<file path="config.mk">
export PLATFORM = ihp-sg13g2
export DESIGN_NAME = math_adder_multiword_seq
export DESIGN_NICKNAME = d
export VERILOG_FILES = /design/src/rtl/math_adder_pkg.sv /design/src/rtl/math_adder_brent_kung_032.sv /design/src/rtl/math_adder_multiword_seq.sv
export SDC_FILE = /design/constraint.sdc
export NUM_CORES = 1
export LEC_CHECK = 0
export BUFFER_PORTS_ARGS = -buffer_cell sg13g2_buf_2
export CAP_MARGIN = 10
export CORE_ASPECT_RATIO = 0.6
export CORE_MARGIN = 24
export CORE_UTILIZATION = 40
export DETAILED_ROUTE_END_ITERATION = 7
export GPL_ROUTABILITY_DRIVEN = 0
export PLACE_DENSITY_LB_ADDON = 0.08
export RECOVER_POWER = 25
export SLEW_MARGIN = 15
export SYNTH_ARGS = -nofsm -noshare
export SYNTH_HDL_FRONTEND = slang
export SYNTH_SLANG_ARGS = --single-unit
</file>
<file path="constraint.sdc">
create_clock -name i_clk -period 2.98 [get_ports i_clk]
set_input_delay 0.149 -clock i_clk [delete_from_list [all_inputs] [get_ports i_clk]]
set_output_delay 0.149 -clock i_clk [all_outputs]
set_load 0.01 [all_outputs]
</file>
<file path="src/rtl/math_adder_pkg.sv">
// Shared definitions for the multi-word sequential adder.
//   WORD_W     : width of one datapath word (the per-cycle adder width)
//   WORD_LG    : log2(WORD_W), used to turn a word index into a bit offset
//   state_e    : FSM state encoding (IDLE / ADD / DONE)
//   cnt_width(): word-counter width for a given word count, never below 1 bit
package math_adder_pkg;

  localparam int WORD_W  = 32;
  localparam int WORD_LG = 5;

  typedef enum logic [1:0] {
    ST_IDLE = 2'd0,
    ST_ADD  = 2'd1,
    ST_DONE = 2'd2
  } state_e;

  function automatic int cnt_width(input int nw);
    if (nw > 1) begin
      return $clog2(nw);
    end else begin
      return 1;
    end
  endfunction

endpackage

</file>
<file path="src/rtl/math_adder_brent_kung_032.sv">
// 32-bit combinational Brent-Kung parallel-prefix adder.
// Ports:
//   a, b : 32-bit addends
//   ci   : carry into bit 0
//   sum  : 32-bit sum
//   co   : carry out of bit 31
module math_adder_brent_kung_032
  import math_adder_pkg::*;
(
  input  logic [WORD_W-1:0] a,
  input  logic [WORD_W-1:0] b,
  input  logic              ci,
  output logic [WORD_W-1:0] sum,
  output logic              co
);

  logic [WORD_W-1:0] grp_g_s;
  logic [WORD_W-1:0] grp_p_s;
  logic [WORD_W:0]   carry_s;

  // Prefix tree: up-sweep builds power-of-two spans, down-sweep fills the rest,
  // leaving grp_g_s[i]/grp_p_s[i] as generate/propagate of bits [i:0].
  always_comb begin
    logic [WORD_W-1:0] gg_v;
    logic [WORD_W-1:0] pp_v;
    gg_v = a & b;
    pp_v = a ^ b;
    for (int lvl = 0; lvl < WORD_LG; lvl++) begin
      for (int i = (2 << lvl) - 1; i < WORD_W; i += (2 << lvl)) begin
        gg_v[i] = gg_v[i] | (pp_v[i] & gg_v[i - (1 << lvl)]);
        pp_v[i] = pp_v[i] & pp_v[i - (1 << lvl)];
      end
    end
    for (int lvl = WORD_LG - 2; lvl >= 0; lvl--) begin
      for (int i = 3 * (1 << lvl) - 1; i < WORD_W; i += (2 << lvl)) begin
        gg_v[i] = gg_v[i] | (pp_v[i] & gg_v[i - (1 << lvl)]);
        pp_v[i] = pp_v[i] & pp_v[i - (1 << lvl)];
      end
    end
    grp_g_s = gg_v;
    grp_p_s = pp_v;
  end

  // Fold the carry-in into every prefix to get the carry into each bit.
  always_comb begin
    carry_s    = '0;
    carry_s[0] = ci;
    for (int i = 0; i < WORD_W; i++) begin
      carry_s[i+1] = grp_g_s[i] | (grp_p_s[i] & ci);
    end
  end

  assign sum = (a ^ b) ^ carry_s[WORD_W-1:0];
  assign co  = carry_s[WORD_W];

endmodule

</file>
<file path="src/rtl/math_adder_multiword_seq.sv">
// Sequential multi-word adder: accepts W-bit operands with a valid/ready
// handshake, adds them one 32-bit word per cycle through a single
// Brent-Kung adder (least significant word first), then presents the
// registered sum and carry-out until the consumer takes them.
// Ports:
//   i_clk, i_rst       : clock, synchronous active-high reset
//   i_valid / o_ready  : operand handshake (o_ready only in IDLE)
//   i_a, i_b, i_c      : addends and carry-in, captured at acceptance
//   o_valid / i_ready  : result handshake
//   o_sum, o_carry     : registered result, {o_carry,o_sum} = a + b + c
//   o_overflow         : signed overflow flag, present only when
//                        MATH_ADDER_SEQ_OVERFLOW_EN is defined
// Parameter W: operand width, a multiple of 32 and at least 32.
module math_adder_multiword_seq
  import math_adder_pkg::*;
#(
  parameter int W = 128
) (
  input  logic         i_clk,
  input  logic         i_rst,
  input  logic         i_valid,
  output logic         o_ready,
  input  logic [W-1:0] i_a,
  input  logic [W-1:0] i_b,
  input  logic         i_c,
  output logic         o_valid,
  input  logic         i_ready,
  output logic [W-1:0] o_sum,
  output logic         o_carry
`ifdef MATH_ADDER_SEQ_OVERFLOW_EN
  ,
  output logic         o_overflow
`endif
);

  localparam int NW    = W / WORD_W;
  localparam int CNT_W = cnt_width(NW);
  localparam logic [CNT_W-1:0] LAST_K = CNT_W'(NW - 1);

  state_e              state_r;
  state_e              next_state_s;
  logic [W-1:0]        a_r;
  logic [W-1:0]        b_r;
  logic [W-1:0]        sum_r;
  logic                carry_r;
  logic [CNT_W-1:0]    cnt_r;
  logic [W-1:0]        res_sum_r;
  logic                res_carry_r;
  logic                valid_r;

  logic                ready_s;
  logic                add_en_s;
  logic                accept_s;
  logic                last_word_s;
  logic [CNT_W+WORD_LG-1:0] word_lo_s;
  logic [WORD_W-1:0]   word_a_s;
  logic [WORD_W-1:0]   word_b_s;
  logic [WORD_W-1:0]   word_sum_s;
  logic                word_co_s;
  logic [W-1:0]        sum_next_s;

  assign last_word_s = (cnt_r == LAST_K);
  assign word_lo_s   = {cnt_r, {WORD_LG{1'b0}}};
  assign word_a_s    = a_r[word_lo_s +: WORD_W];
  assign word_b_s    = b_r[word_lo_s +: WORD_W];
  assign accept_s    = ready_s & i_valid;

  math_adder_brent_kung_032 u_word_adder (
    .a   (word_a_s),
    .b   (word_b_s),
    .ci  (carry_r),
    .sum (word_sum_s),
    .co  (word_co_s)
  );

  // Working sum with the current word replaced by this cycle's adder output.
  always_comb begin
    sum_next_s = sum_r;
    sum_next_s[word_lo_s +: WORD_W] = word_sum_s;
  end

  // FSM state register.
  always_ff @(posedge i_clk) begin
    if (i_rst) begin
      state_r <= ST_IDLE;
    end else begin
      state_r <= next_state_s;
    end
  end

  // FSM next-state decode.
  always_comb begin
    next_state_s = state_r;
    case (state_r)
      ST_IDLE: begin
        if (i_valid) begin
          next_state_s = ST_ADD;
        end else begin
          next_state_s = ST_IDLE;
        end
      end
      ST_ADD: begin
        if (last_word_s) begin
          next_state_s = ST_DONE;
        end else begin
          next_state_s = ST_ADD;
        end
      end
      ST_DONE: begin
        if (i_ready) begin
          next_state_s = ST_IDLE;
        end else begin
          next_state_s = ST_DONE;
        end
      end
      default: next_state_s = ST_IDLE;
    endcase
  end

  // FSM output decode; ready is held low while reset is asserted.
  always_comb begin
    ready_s  = 1'b0;
    add_en_s = 1'b0;
    case (state_r)
      ST_IDLE: begin
        if (i_rst) begin
          ready_s = 1'b0;
        end else begin
          ready_s = 1'b1;
        end
      end
      ST_ADD: begin
        add_en_s = 1'b1;
      end
      ST_DONE: begin
        ready_s  = 1'b0;
        add_en_s = 1'b0;
      end
      default: begin
        ready_s  = 1'b0;
        add_en_s = 1'b0;
      end
    endcase
  end

  // Operand capture and word-serial accumulation.
  always_ff @(posedge i_clk) begin
    if (i_rst) begin
      a_r     <= '0;
      b_r     <= '0;
      sum_r   <= '0;
      carry_r <= 1'b0;
      cnt_r   <= '0;
    end else if (accept_s) begin
      a_r     <= i_a;
      b_r     <= i_b;
      sum_r   <= '0;
      carry_r <= i_c;
      cnt_r   <= '0;
    end else if (add_en_s) begin
      sum_r   <= sum_next_s;
      carry_r <= word_co_s;
      cnt_r   <= cnt_r + CNT_W'(1);
    end else begin
      cnt_r   <= cnt_r;
    end
  end

  // Result registers: only updated on the final word, so an aborted or
  // in-progress operation never shows up on o_sum/o_carry.
  always_ff @(posedge i_clk) begin
    if (i_rst) begin
      res_sum_r   <= '0;
      res_carry_r <= 1'b0;
      valid_r     <= 1'b0;
    end else begin
      if (add_en_s && last_word_s) begin
        res_sum_r   <= sum_next_s;
        res_carry_r <= word_co_s;
      end
      valid_r <= (next_state_s == ST_DONE);
    end
  end

`ifdef MATH_ADDER_SEQ_OVERFLOW_EN
  logic ovf_r;

  // Signed overflow: like-signed operands producing a result of the other sign.
  always_ff @(posedge i_clk) begin
    if (i_rst) begin
      ovf_r <= 1'b0;
    end else if (add_en_s && last_word_s) begin
      ovf_r <= (a_r[W-1] == b_r[W-1]) && (sum_next_s[W-1] != a_r[W-1]);
    end else begin
      ovf_r <= ovf_r;
    end
  end

  assign o_overflow = ovf_r;
`endif

  assign o_ready = ready_s;
  assign o_valid = valid_r;
  assign o_sum   = res_sum_r;
  assign o_carry = res_carry_r;

endmodule

</file>
== Word-level counts from Yosys, hierarchy flattened ==
Cells that the tools add are included.

* Add/subtract/negate cells: 2
* Equality and inequality tests: 4
* Shift-type cells: 4
* Multiplexer cells: 10
* Bitwise gates (word level): 239
* Reductions and logical operators: 4

{| class="wikitable"
|+ Operator list
! kind !! number
|-
| indexed part select 128 x 8 -> 32 bit || 2
|-
| bitwise AND 1 bit || 147
|-
| bitwise mux 128 bit || 1
|-
| variable shift 32 x 9 -> 128 bit, first input constant || 1
|-
| indexed part select 32 x 9 -> 128 bit || 1
|-
| bitwise OR 1 bit || 89
|-
| XOR 32 bit || 2
|-
| bitwise AND 32 bit || 1
|-
| negator 7 -> 9 bit || 1
|-
| equality test 2 bit, second input constant || 3
|-
| two-way mux 1 bit || 6
|-
| case mux 2 bit (3 select lines) || 1
|-
| two-way mux 2 bit || 2
|-
| adder 2 x 1 -> 2 bit, second input constant || 1
|-
| equality test 2 x 1 -> 1 bit, second input constant || 1
|-
| zero test 2 bit || 1
|-
| nonzero test 2 bit || 1
|-
| OR reduction 2 bit || 1
|-
| logical AND 1 bit || 1
|}

* Bits in registers: 519
* Input bits: 261
* Output and inout bits: 131
* Logic and storage cells: 272

== Longest topological paths before layout ==
Gate-level depths: netlist of the first run.

* Depth in word-level cells: 22
* Mapped depth: 19
* Depth with buffers taken out: 12

== By module ==
From an unflattened synthesis of the first run, not the netlist that was laid out.

* Cell total of the unflattened synthesis: 2,533
* Area, all modules: 46,094.6 sq um

{| class="wikitable"
|+ By module, submodules not included
! module !! times used !! cells each !! area an instance (sq um) !! sequential area each (sq um)
|-
| math_adder_multiword_seq || 1 || 2,270 || 43,355.0 || 23,808.6
|-
| math_adder_brent_kung_032 || 1 || 263 || 2,739.6 || 0.0
|}

== Worst setup path before layout of the first run ==
OpenSTA, ideal clock, no wires.

* Kind: flip-flop to flip-flop
* Start: register cnt_r[0]
* End: register res_sum_r[127], in the netlist o_sum[127]
* Library setup time: 124 ps
* Data arrival time: 2,129 ps
* Required time: 2,856 ps
* Path slack: 727 ps
* Cell stages (with the launch flop): 18
* Path buffers: 5
* Clock period less this slack: 2,253 ps
* Cells stage by stage: dfrbpq_1 buf_16 buf_16 buf_8 mux4_1 buf_2 xnor2_1 nor4_1 nand3_1 buf_2 nor4_1 nand3_1 nand4_1 a221oi_1 nor4_1 nor3_2 xnor2_1 a21oi_1

* Word-level cells in the longest chain between the ends: 22
* Elaborated cells on any way between the ends: 229
* Those cells by class: 1 x add/sub; 1 x eq/ne; 4 x shift; 1 x mux; 221 x bitwise; 1 x reduce/logical

{| class="wikitable"
|+ RTL lines
! what !! RTL line !! RTL
|-
| start: declaration || math_adder_multiword_seq.sv:46 || <nowiki>logic [CNT_W-1:0] cnt_r;</nowiki>
|-
| start signal: assignment || math_adder_multiword_seq.sv:163 || <nowiki>cnt_r <= cnt_r + CNT_W'(1);</nowiki>
|-
| start signal: assignment || math_adder_multiword_seq.sv:165 || <nowiki>cnt_r <= cnt_r;</nowiki>
|-
| indexed part select 128 x 8 -> 32 bit (on tied branches) || math_adder_multiword_seq.sv:64, math_adder_multiword_seq.sv:65 ||
|-
| XOR 32 bit / bitwise AND 32 bit (equally long branches) || math_adder_brent_kung_032.sv:27, math_adder_brent_kung_032.sv:53, math_adder_brent_kung_032.sv:26 ||
|-
| bitwise AND 1 bit || math_adder_brent_kung_032.sv:30 || <nowiki>gg_v[i] = gg_v[i] | (pp_v[i] & gg_v[i - (1 << lvl)]);</nowiki>
|-
| bitwise OR 1 bit || math_adder_brent_kung_032.sv:30 ||
|-
| bitwise AND 1 bit || math_adder_brent_kung_032.sv:30 ||
|-
| bitwise OR 1 bit || math_adder_brent_kung_032.sv:30 ||
|-
| bitwise AND 1 bit || math_adder_brent_kung_032.sv:30 ||
|-
| bitwise OR 1 bit || math_adder_brent_kung_032.sv:30 ||
|-
| [... 6 more ...] || -- ||
|-
| bitwise AND 1 bit || math_adder_brent_kung_032.sv:36 || <nowiki>gg_v[i] = gg_v[i] | (pp_v[i] & gg_v[i - (1 << lvl)]);</nowiki>
|-
| bitwise OR 1 bit || math_adder_brent_kung_032.sv:36 ||
|-
| bitwise AND 1 bit || math_adder_brent_kung_032.sv:36 ||
|-
| bitwise OR 1 bit || math_adder_brent_kung_032.sv:36 ||
|-
| bitwise OR 1 bit || math_adder_brent_kung_032.sv:49 || <nowiki>carry_s[i+1] = grp_g_s[i] | (grp_p_s[i] & ci);</nowiki>
|-
| XOR 32 bit || math_adder_brent_kung_032.sv:53 || <nowiki>assign sum = (a ^ b) ^ carry_s[WORD_W-1:0];</nowiki>
|-
| indexed part select 32 x 9 -> 128 bit || math_adder_multiword_seq.sv:79 || <nowiki>sum_next_s[word_lo_s +: WORD_W] = word_sum_s;</nowiki>
|-
| bitwise mux 128 bit || math_adder_multiword_seq.sv:79 ||
|-
| end signal: assignment || math_adder_multiword_seq.sv:178 || <nowiki>res_sum_r <= sum_next_s;</nowiki>
|-
| end: declaration || math_adder_multiword_seq.sv:47 || <nowiki>logic [W-1:0] res_sum_r;</nowiki>
|}

Several ways; a longest one is shown, not always the timed one.
A chain may end at the register's enable or synchronous reset.

== Worst setup path after layout of the first run ==
* Start: register cnt_r[0]
* End: register sum_r[25]

* Word-level cells in the longest chain between the ends: 22
* Elaborated cells on any way between the ends: 227
* Those cells by class: 1 x add/sub; 4 x shift; 1 x mux; 221 x bitwise

{| class="wikitable"
|+ RTL lines
! what !! RTL line !! RTL
|-
| indexed part select 128 x 8 -> 32 bit (on tied branches) || math_adder_multiword_seq.sv:64, math_adder_multiword_seq.sv:65 ||
|-
| XOR 32 bit / bitwise AND 32 bit (equally long branches) || math_adder_brent_kung_032.sv:27, math_adder_brent_kung_032.sv:53, math_adder_brent_kung_032.sv:26 ||
|-
| bitwise AND 1 bit || math_adder_brent_kung_032.sv:30 ||
|-
| bitwise OR 1 bit || math_adder_brent_kung_032.sv:30 ||
|-
| bitwise AND 1 bit || math_adder_brent_kung_032.sv:30 ||
|-
| bitwise OR 1 bit || math_adder_brent_kung_032.sv:30 ||
|-
| bitwise AND 1 bit || math_adder_brent_kung_032.sv:30 ||
|-
| bitwise OR 1 bit || math_adder_brent_kung_032.sv:30 ||
|-
| [... 6 more ...] || -- ||
|-
| bitwise AND 1 bit || math_adder_brent_kung_032.sv:36 ||
|-
| bitwise OR 1 bit || math_adder_brent_kung_032.sv:36 ||
|-
| bitwise AND 1 bit || math_adder_brent_kung_032.sv:36 ||
|-
| bitwise OR 1 bit || math_adder_brent_kung_032.sv:36 ||
|-
| bitwise OR 1 bit || math_adder_brent_kung_032.sv:49 ||
|-
| XOR 32 bit || math_adder_brent_kung_032.sv:53 ||
|-
| indexed part select 32 x 9 -> 128 bit || math_adder_multiword_seq.sv:79 ||
|-
| bitwise mux 128 bit * || math_adder_multiword_seq.sv:79 ||
|-
| end signal: assignment || math_adder_multiword_seq.sv:161 || <nowiki>sum_r <= sum_next_s;</nowiki>
|-
| end: declaration || math_adder_multiword_seq.sv:44 || <nowiki>logic [W-1:0] sum_r;</nowiki>
|}

Every way passes the cells marked *; elsewhere a longest branch is shown, timed or not.

==> results of run 1 <==
[metrics by stage]
step | hold slack (ns) | worst slack, ns | util (%)
finish | 0.0438 | 0.209 | 55.0
global route | 0.00957 | -0.0293 | 55.0
CTS | 0.000139 | 0.00118 | 55.1
detailed placement | 0.276 | -0.00599 | 47.9
global placement | 0.274 | 0.0541 | 47.9
floorplan | 0.262 | 0.727 | -
[layout make-up]
type	count	area share, %
clock inverter	1	0.0129
timing repair buffer	909	16.8
sequential	486	42.4
multi-input combinational	1336	25.3
clock buffer	81	6.54
inverter	277	2.69
tie	486	6.28
[kinds of logic (layout without fill, tap and decap cells)]
| logic type | after synthesis | after routing |
|---|---|---|
| XOR/XNOR | 63 | 63 |
| buffers and inverters | 492 | 1268 |
| flip-flops | 486 | 486 |
| AND/OR/NAND/NOR | 609 | 609 |
| other | 1 | 486 |
| AO/OA/AOI/OAI | 600 | 600 |
| multiplexers | 64 | 64 |
[cells in the final DEF, fill, tap and decap left out, types with 114 or more instances in the layout]
| master | count |
|---|---|
| a21oi_1 | 210 |
| a22oi_1 | 268 |
| buf_1 | 386 |
| buf_2 | 277 |
| dfrbpq_1 | 485 |
| dlygate4sd3_1 | 226 |
| inv_1 | 276 |
| nand2_1 | 345 |
| nor2_1 | 114 |
| tiehi | 486 |
[power by group through the flow]
stage / combinational [mW] / sequential (mW) / clock (mW)
2_1_floorplan: 0.709 / 9.27 / 0
3_3_place_gp: 1.09 / 9.32 / 0
3_5_place_dp: 1.11 / 9.32 / 0
4_1_cts: 1.30 / 9.25 / 6.05
5_1_grt: 1.45 / 9.26 / 6.30
6_report: 1.32 / 9.25 / 6.00
[flip-flops by register name (all words and copies together) (netlist names)]
signal,flops
o_carry,1
state_r,2
sum_r,96
cnt_r,2
b_r,128
o_sum,128
carry_r,1
a_r,128
[worst paths after layout]
check | end | slack (ns) | depth (start not counted) | startpoint
max | sum_r[25] | 0.21 | 15 | cnt_r[0]
min | b_r[46] | 0.04 | 3 | i_b[46]
max reg2reg | sum_r[25] | 0.21 | 15 | cnt_r[0]
min reg2reg | o_sum[43] | 0.28 | 2 | sum_r[43]
[critical path: stages, from the launching register on]
cell and delay (ns):
dfrbpq_2 0.23, buf_8 0.12, buf_4 0.17, mux4_1 0.32, xor2_1 0.18, nand3_1 0.16, a21o_2 0.21, nor3_1 0.15
and3_1 0.18, or4_1 0.17, o21ai_1 0.12, a221oi_1 0.18, xnor2_1 0.12, buf_2 0.17, nor2_1 0.07, nor3_1 0.08
[per-layer routing]
metal / track usage (%) / up-vias
Metal4: 0.0785 / 4
Metal2: 24.5 / 9173
Metal3: 16.4 / 332
Metal1: - / 10300
Metal5: 0 / -
[what timing repair did]
| action | in CTS | in global routing |
|---|---|---|
| resized for setup | 0 | 8 |
| pin swaps | 0 | 3 |
| endpoints found under the hold margin | 226 | 0 |
| hold buffers | 226 | 0 |
| setup buffers | 1 | 13 |
| setup endpoints to repair | 7 | 47 |
==> results.yml, run 1 <==
clock_network:
  cts_buffers: 78
  clockRootBuffer: "buf_16"
  htreeDepth: 4
  insertion_delay_ns: 0.33
  clk_pin_slew_ns: 0.03
  cts_tree: "built"
  clock_path_buffers: 3
  cts.sinks: 486
synth:
  synth.most_common_cell: "dfrbpq_1"
  synth_cell_types: 35
  synthCells: 2315
  synth_top_area_share_pct: 57.4
  synth_top_area_cell: "dfrbpq_1"
  muxShareOfSynthArea_pct: 5.88
  synth_xor_area_share_pct: 2.21
  yosys.area_share.simple_pct: 11.5
  synth_compound_area_share_pct: 14.6
  synth_comb_area_leader: "compound AO/OA/AOI/OAI gates"
  syn_avg_cell_area_um2: 17.9
  synth.top_cells.by_area: "dfrbpq_1, a22oi_1, nand2_1"
  synth_flop_cell: "dfrbpq_1"
  synth_warnings: 1
  ys_top_cells_by_count: "dfrbpq_1, nand2_1, inv_1, a22oi_1, a21oi_1"
  ys_seq_elements: 486
  syn_area_mm2: 0.0415
  ys_seq_area_share_pct: 57.4
run_status:
  violations: "max-fanout violations"
  status: "finished, violations left"
global_route:
  antenna_found_initial: 0
  track_usage_pct: 10.1
  grt_pass1_wl_um: 160000
  grt_max_degree: 17
  gr-total-overflow: 0
  grt_pass1_vias: 20900
sta:
  worst_slew_pin_slew_ns: 0.698
  fmax_mhz: 361
  fin_worst_skew_ns: 0.0166
  maxSlewHeadroom_pct: 72.2
  drv_fanout: 1
  fin_setup_tns_ns: 0
  setup_viol_count_final: 0
  finalWorstPathRequiredPeriod_ns: 2.77
  min_period_over_period_pct: 93.0
  hold_viol_final: 0
  final_max_slew_viol_count: 0
layout:
  syn_to_final_growth_pct: 35.5
  multiInputGateArea_mm2: 0.0142
  nFillCells: 5582
  fin_cells: 3576
  final-seq-area_mm2: 0.0238
  antennaDiodeCount: 0
  drive_above_1_share_pct: 11.0
  finalInstanceArea_mm2: 0.0562
  final_nets: 3835
drt:
  viasPerCell: 5.54
  drc: 0
  wl_um: 110000
  drt-initial-drc-count: 919
  topRoutingLayerUsed: "Metal5"
  wl_metal2_um: 58900
  wl_metal3_um: 48600
  wl_metal4_um: 2200
  vias: 19800
  antenna_left: 0
  post_drt_wl_per_cell_um: 30.7
  dr.pass1.iters: 5
critical_path:
  cp_max_fo: 8
  crit_arrival_ns: 2.95
  path_class: "reg2reg"
  cp-start-kind: "flip-flop"
  cp-end-kind: "flip-flop"
  cp.required_ns: 3.16
power_and_ir_drop:
  leakagePower_nw: 3210
  intPower_mw: 13.7
  p_seq_share_pct: 55.8
  p_sw_mw: 2.86
  p_sw_share_pct: 17.2
  p_per_area_mw_per_mm2: 295
  total_power_mw: 16.6
  vdd_drop_max_uv: 6960
  power_frac_comb_pct: 8.0
  p_clk_share_pct: 36.2
floorplan:
  io_pins: 392
  num_rows: 65
  coreArea_mm2: 0.102
  die_area_mm2: 0.138
  die_w_um: 464
  nWellTaps: 0
  die_h_um: 297
  start_util_pct: 40.6
run:
  maxCapViolCount: 0
hold_path:
  hold_class: "in2reg"
place:
  place_area_mm2: 0.0488
  placed_cells: 3254
  place_hpwl_um: 87800
  io_buffers: 391
Power figures use the tool's default switching activity.
==> run 2: changes to the inputs <==
Clock period 2.98 ns to 3.51 ns, I/O delays scaled along.
==> results.yml, run 2 (synthesis gave the netlist of run 1 again) <==
global_route:
  grt_pass1_wl_um: 155000
  grt_pass1_vias: 20100
  gr-total-overflow: 0
  grt_max_degree: 17
  antenna_found_initial: 0
  track_usage_pct: 9.74
run:
  maxCapViolCount: 0
critical_path:
  r2r_end: "sum_r[89]"
  crit_start: "cnt_r[0]"
  cp-end-kind: "flip-flop"
  path_class: "reg2reg"
  crit_arrival_ns: 3.35
  crit_path_end: "sum_r[89]"
  cp_max_fo: 8
  cp-start-kind: "flip-flop"
  cp_cell_sequence: "buf_8 > buf_2 > buf_2 > mux4_1 > xor2_1 > nand2_1 > or3_1 > buf_1 > nor3_1 > and3_1 > or4_1 > o21ai_1 > a221oi_1 > xnor2_1 > nor2_1 > nor3_1"
  crit_buf_inv: 4
  ff2ff_setup_slack_ns: 0.33
  crit_slowest_cell: "xnor2_1"
  cp.required_ns: 3.69
  slowest_delay_ns: 0.40
  r2r_cells: 16
  worstSetupPathDepth: 16
  path_delay_family: "simple AND/OR/NAND/NOR gates"
  r2r-start: "cnt_r[0]"
clock_network:
  cts_buffers: 78
  insertion_delay_ns: 0.32
  cts_tree: "built"
  clock_path_buffers: 3
  htreeDepth: 4
  post_cts_resized: 0
  cts.sinks: 486
  clk_pin_slew_ns: 0.02
  clockRootBuffer: "buf_16"
sta:
  fmax_mhz: 315
  fin_worst_skew_ns: 0.0147
  grt_setup_unrepaired: "false"
  final_max_slew_viol_count: 0
  min_period_over_period_pct: 90.6
  hold_viol_final: 0
  finalWorstPathRequiredPeriod_ns: 3.18
  maxSlewHeadroom_pct: 75.5
  drv_fanout: 1
  worst_slew_pin_slew_ns: 0.615
  fin_setup_tns_ns: 0
  setup_viol_count_final: 0
run_status:
  status: "finished, violations left"
  violations: "max-fanout violations"
layout:
  nFillCells: 5748
  multiInputGateArea_mm2: 0.0142
  syn_to_final_growth_pct: 28.7
  final-seq-area_mm2: 0.0238
  layout_common_cells: "dfrbpq_1, tiehi, buf_1"
  final_nets: 3649
  drive_above_1_share_pct: 10.8
  antennaDiodeCount: 0
floorplan:
  nWellTaps: 0
  start_util_pct: 40.6
  io_pins: 392
  die_area_mm2: 0.138
  die_h_um: 297
  die_w_um: 464
  num_rows: 65
  coreArea_mm2: 0.102
drt:
  post_drt_wl_per_cell_um: 31.3
  topRoutingLayerUsed: "Metal4"
  wl_metal4_um: 1850
  wl_metal2_um: 56700
  viasPerCell: 5.59
  wl_um: 106000
  antenna_left: 0
  drc: 0
  vias: 18900
  dr.pass1.iters: 5
  drt-initial-drc-count: 856
  wl_metal3_um: 47800
power_and_ir_drop:
  p_per_area_mw_per_mm2: 261
  vdd_drop_max_uv: 10800
  leakagePower_nw: 3330
  total_power_mw: 13.9
place:
  place_hpwl_um: 86900
  io_buffers: 391
hold_path:
  hold_class: "in2reg"
-- run 2: final cells by class --
type / instances / share of cell area [%]
Multi-Input combinational cell: 1336 / 26.6
Clock buffer: 81 / 6.88
Timing Repair Buffer: 723 / 12.5
Sequential cell: 486 / 44.6
Tie cell: 486 / 6.61
Inverter: 277 / 2.83
Clock inverter: 1 / 0.0136
-- run 2: tightest hold or removal path, cell delays in order --
cell,delay (ns)
buf_2,0.06
a22oi_1,0.07
inv_1,0.03
-- run 2: routing by layer --
layer	global-route usage, %	up-vias
Metal1	-	9936
Metal2	23.5	8726
Metal5	0	-
Metal3	16.1	277
Metal4	0.0392	0
-- run 2: repair_timing --
action	in CTS	in global routing
hold endpoints to repair	93	0
setup endpoints to repair	0	15
setup buffers	0	4
hold buffers	93	0
-- run 2: power by group --
group	switching, mW	internal, mW	total, mW
Clock	1.72	3.35	5.08
Sequential	0.0804	7.77	7.85
Combinational	0.573	0.413	0.985
Total	2.38	11.5	13.9
-- run 2: worst min path at each step --
| stage | startpoint | endpoint | slack, ns | cells past startpoint |
|---|---|---|---|---|
| final | i_b[87] | b_r[87] | 0.06 | 3 |
| after floorplan | sum_r[27] | sum_r[27] | 0.26 | 2 |
| after CTS | i_b[87] | b_r[87] | 0.00002 | 3 |
| after detailed placement | sum_r[45] | sum_r[45] | 0.28 | 2 |
| after global routing | i_b[36] | b_r[36] | 0.003 | 3 |
| after global placement | sum_r[43] | sum_r[43] | 0.27 | 2 |
-- run 2: stage by stage --
| stage | setup slack [ns] | instance area, µm² | std cells | hold slack, ns | util [%] |
|---|---|---|---|---|---|
| floorplan | 1.26 | 45000 | 2800 | 0.262 | - |
| global placement | 0.292 | 48300 | 3211 | 0.275 | 47.4 |
| detailed placement | 0.181 | 48300 | 3211 | 0.279 | 47.4 |
| CTS | 0.136 | 53500 | 3386 | 0.0000249 | 52.5 |
| global route | 0.0183 | 53400 | 3390 | 0.00274 | 52.3 |
| finish | 0.331 | 53400 | 3390 | 0.0560 | 52.3 |
==> run 3: changes to the inputs <==
Settings changed: CORE_MARGIN 24 to 20, CORE_UTILIZATION 40 to 57.
==> results.yml, run 3 (synthesis gave the netlist of run 1 again) <==
drt:
  drt-initial-drc-count: 1201
  antenna_left: 0
  wl_um: 102000
  viasPerCell: 5.87
  dr.pass1.iters: 5
  drc: 0
  vias: 19400
  post_drt_wl_per_cell_um: 30.8
layout:
  multiInputGateArea_mm2: 0.0142
  final-seq-area_mm2: 0.0238
  nFillCells: 3119
  layout_common_cells: "tiehi, dfrbpq_1, buf_1"
  syn_to_final_growth_pct: 25.9
  drive_above_1_share_pct: 11.2
  layout_commonest_cell: "tiehi"
  final_nets: 3570
  antennaDiodeCount: 0
critical_path:
  crit_arrival_ns: 3.41
  path_class: "reg2reg"
  slowest_delay_ns: 0.47
  cp-end-kind: "flip-flop"
  crit_buf_inv: 2
  crit_slowest_cell: "o21ai_1"
  cp-start-kind: "flip-flop"
  cp_max_fo: 8
  cp_cell_sequence: "buf_2 > buf_1 > mux4_1 > nor2_1 > nor3_1 > a21oi_2 > o21ai_1 > nand3_1 > a21oi_1 > a21oi_1 > o21ai_1 > xnor2_1 > and2_1 > nor2_1"
  cp.required_ns: 3.71
  path_delay_family: "compound AO/OA/AOI/OAI gates"
clock_network:
  htreeDepth: 4
  clock_path_buffers: 3
  cts_tree: "built"
  cts_buffers: 78
  clockRootBuffer: "buf_16"
  cts.sinks: 486
  clk_pin_slew_ns: 0.02
  insertion_delay_ns: 0.32
global_route:
  antenna_found_initial: 0
  track_usage_pct: 13.5
  grt_pass1_vias: 19700
  grt_pass1_wl_um: 151000
  gr-total-overflow: 0
  grt_max_degree: 17
power_and_ir_drop:
  leakagePower_nw: 1500
  total_power_mw: 13.9
  p_per_area_mw_per_mm2: 266
  vdd_drop_max_uv: 3870
hold_path:
  hold_class: "in2reg"
sta:
  maxSlewHeadroom_pct: 72.9
  finalWorstPathRequiredPeriod_ns: 3.21
  fin_worst_skew_ns: 0.00827
  drv_fanout: 1
  hold_viol_final: 0
  fin_setup_tns_ns: 0
  whs_ns: 0.0493
  worst_slew_pin_slew_ns: 0.679
  min_period_over_period_pct: 91.5
  setup_viol_count_final: 0
  grt_setup_unrepaired: "false"
  fmax_mhz: 311
  final_max_slew_viol_count: 0
floorplan:
  die_area_mm2: 0.0966
  die_w_um: 388
  nWellTaps: 0
  io_pins: 392
  num_rows: 54
  start_util_pct: 58.4
  coreArea_mm2: 0.0710
  die_h_um: 249
place:
  io_buffers: 391
  place_hpwl_um: 83300
run:
  maxCapViolCount: 0
run_status:
  status: "finished, violations left"
  violations: "max-fanout violations"
==> run 3: final timing paths <==
kind                      to  depth (start not counted)  startpoint  slack, ns
setup / recovery  o_sum[122]                         14    cnt_r[1]       0.30
hold / removal       a_r[22]                          3     i_a[22]       0.05
hold reg to reg    sum_r[45]                          2   sum_r[45]       0.29
setup reg to reg  o_sum[122]                         14    cnt_r[1]       0.30
==> run 3: power breakdown <==
part           internal [mW]  switching [mW]
Clock                   3.35            1.69
Combinational          0.387           0.596
Sequential              7.77          0.0863
==> run 3: metal layers <==
layer	wire length (µm)	vias up	track usage, %
Metal1	-	9779	-
Metal2	52600	8982	33.3
Metal5	124	-	0
Metal3	45000	657	21.8
Metal4	4080	18	0.166
==> run 3: worst register-to-register path, delay by kind of cell (launching register included) <==
family / cells / stage delay (ns)
AOI/OAI and AO/OA: 5 / 1.05
xor gates and xnor gates: 1 / 0.42
buffers and inverters: 2 / 0.33
DFF: 1 / 0.24
muxes: 1 / 0.17
and+or+nand+nor: 5 / 0.88
==> run 3: metrics by stage <==
stage               setup WS, ns  util, %  instance area, µm²  instances
CTS                       0.0241     73.6               52300       3305
global placement           0.382     68.1               48400       3207
floorplan                   1.26        -               45000       2800
global route              0.0602     73.5               52200       3311
finish                     0.297     73.5               52200       3311
detailed placement        0.0448     68.1               48400       3208
==> run 3: repair_timing <==
action,CTS,global route
endpoints found under the hold margin,14,0
gates resized for setup,0,2
setup buffers,1,6
hold buffers,14,0
endpoints found under the setup margin,1,53
pin swaps,1,4
==> run 3: cell type report <==
class                      count  share of cell area, %
tie                          486                   6.76
multi-input combinational   1336                   27.2
clock buffer                  81                   7.04
timing repair buffer         644                   10.5
clock inverter                 1                 0.0139
inverter                     277                   2.89
sequential                   486                   45.6
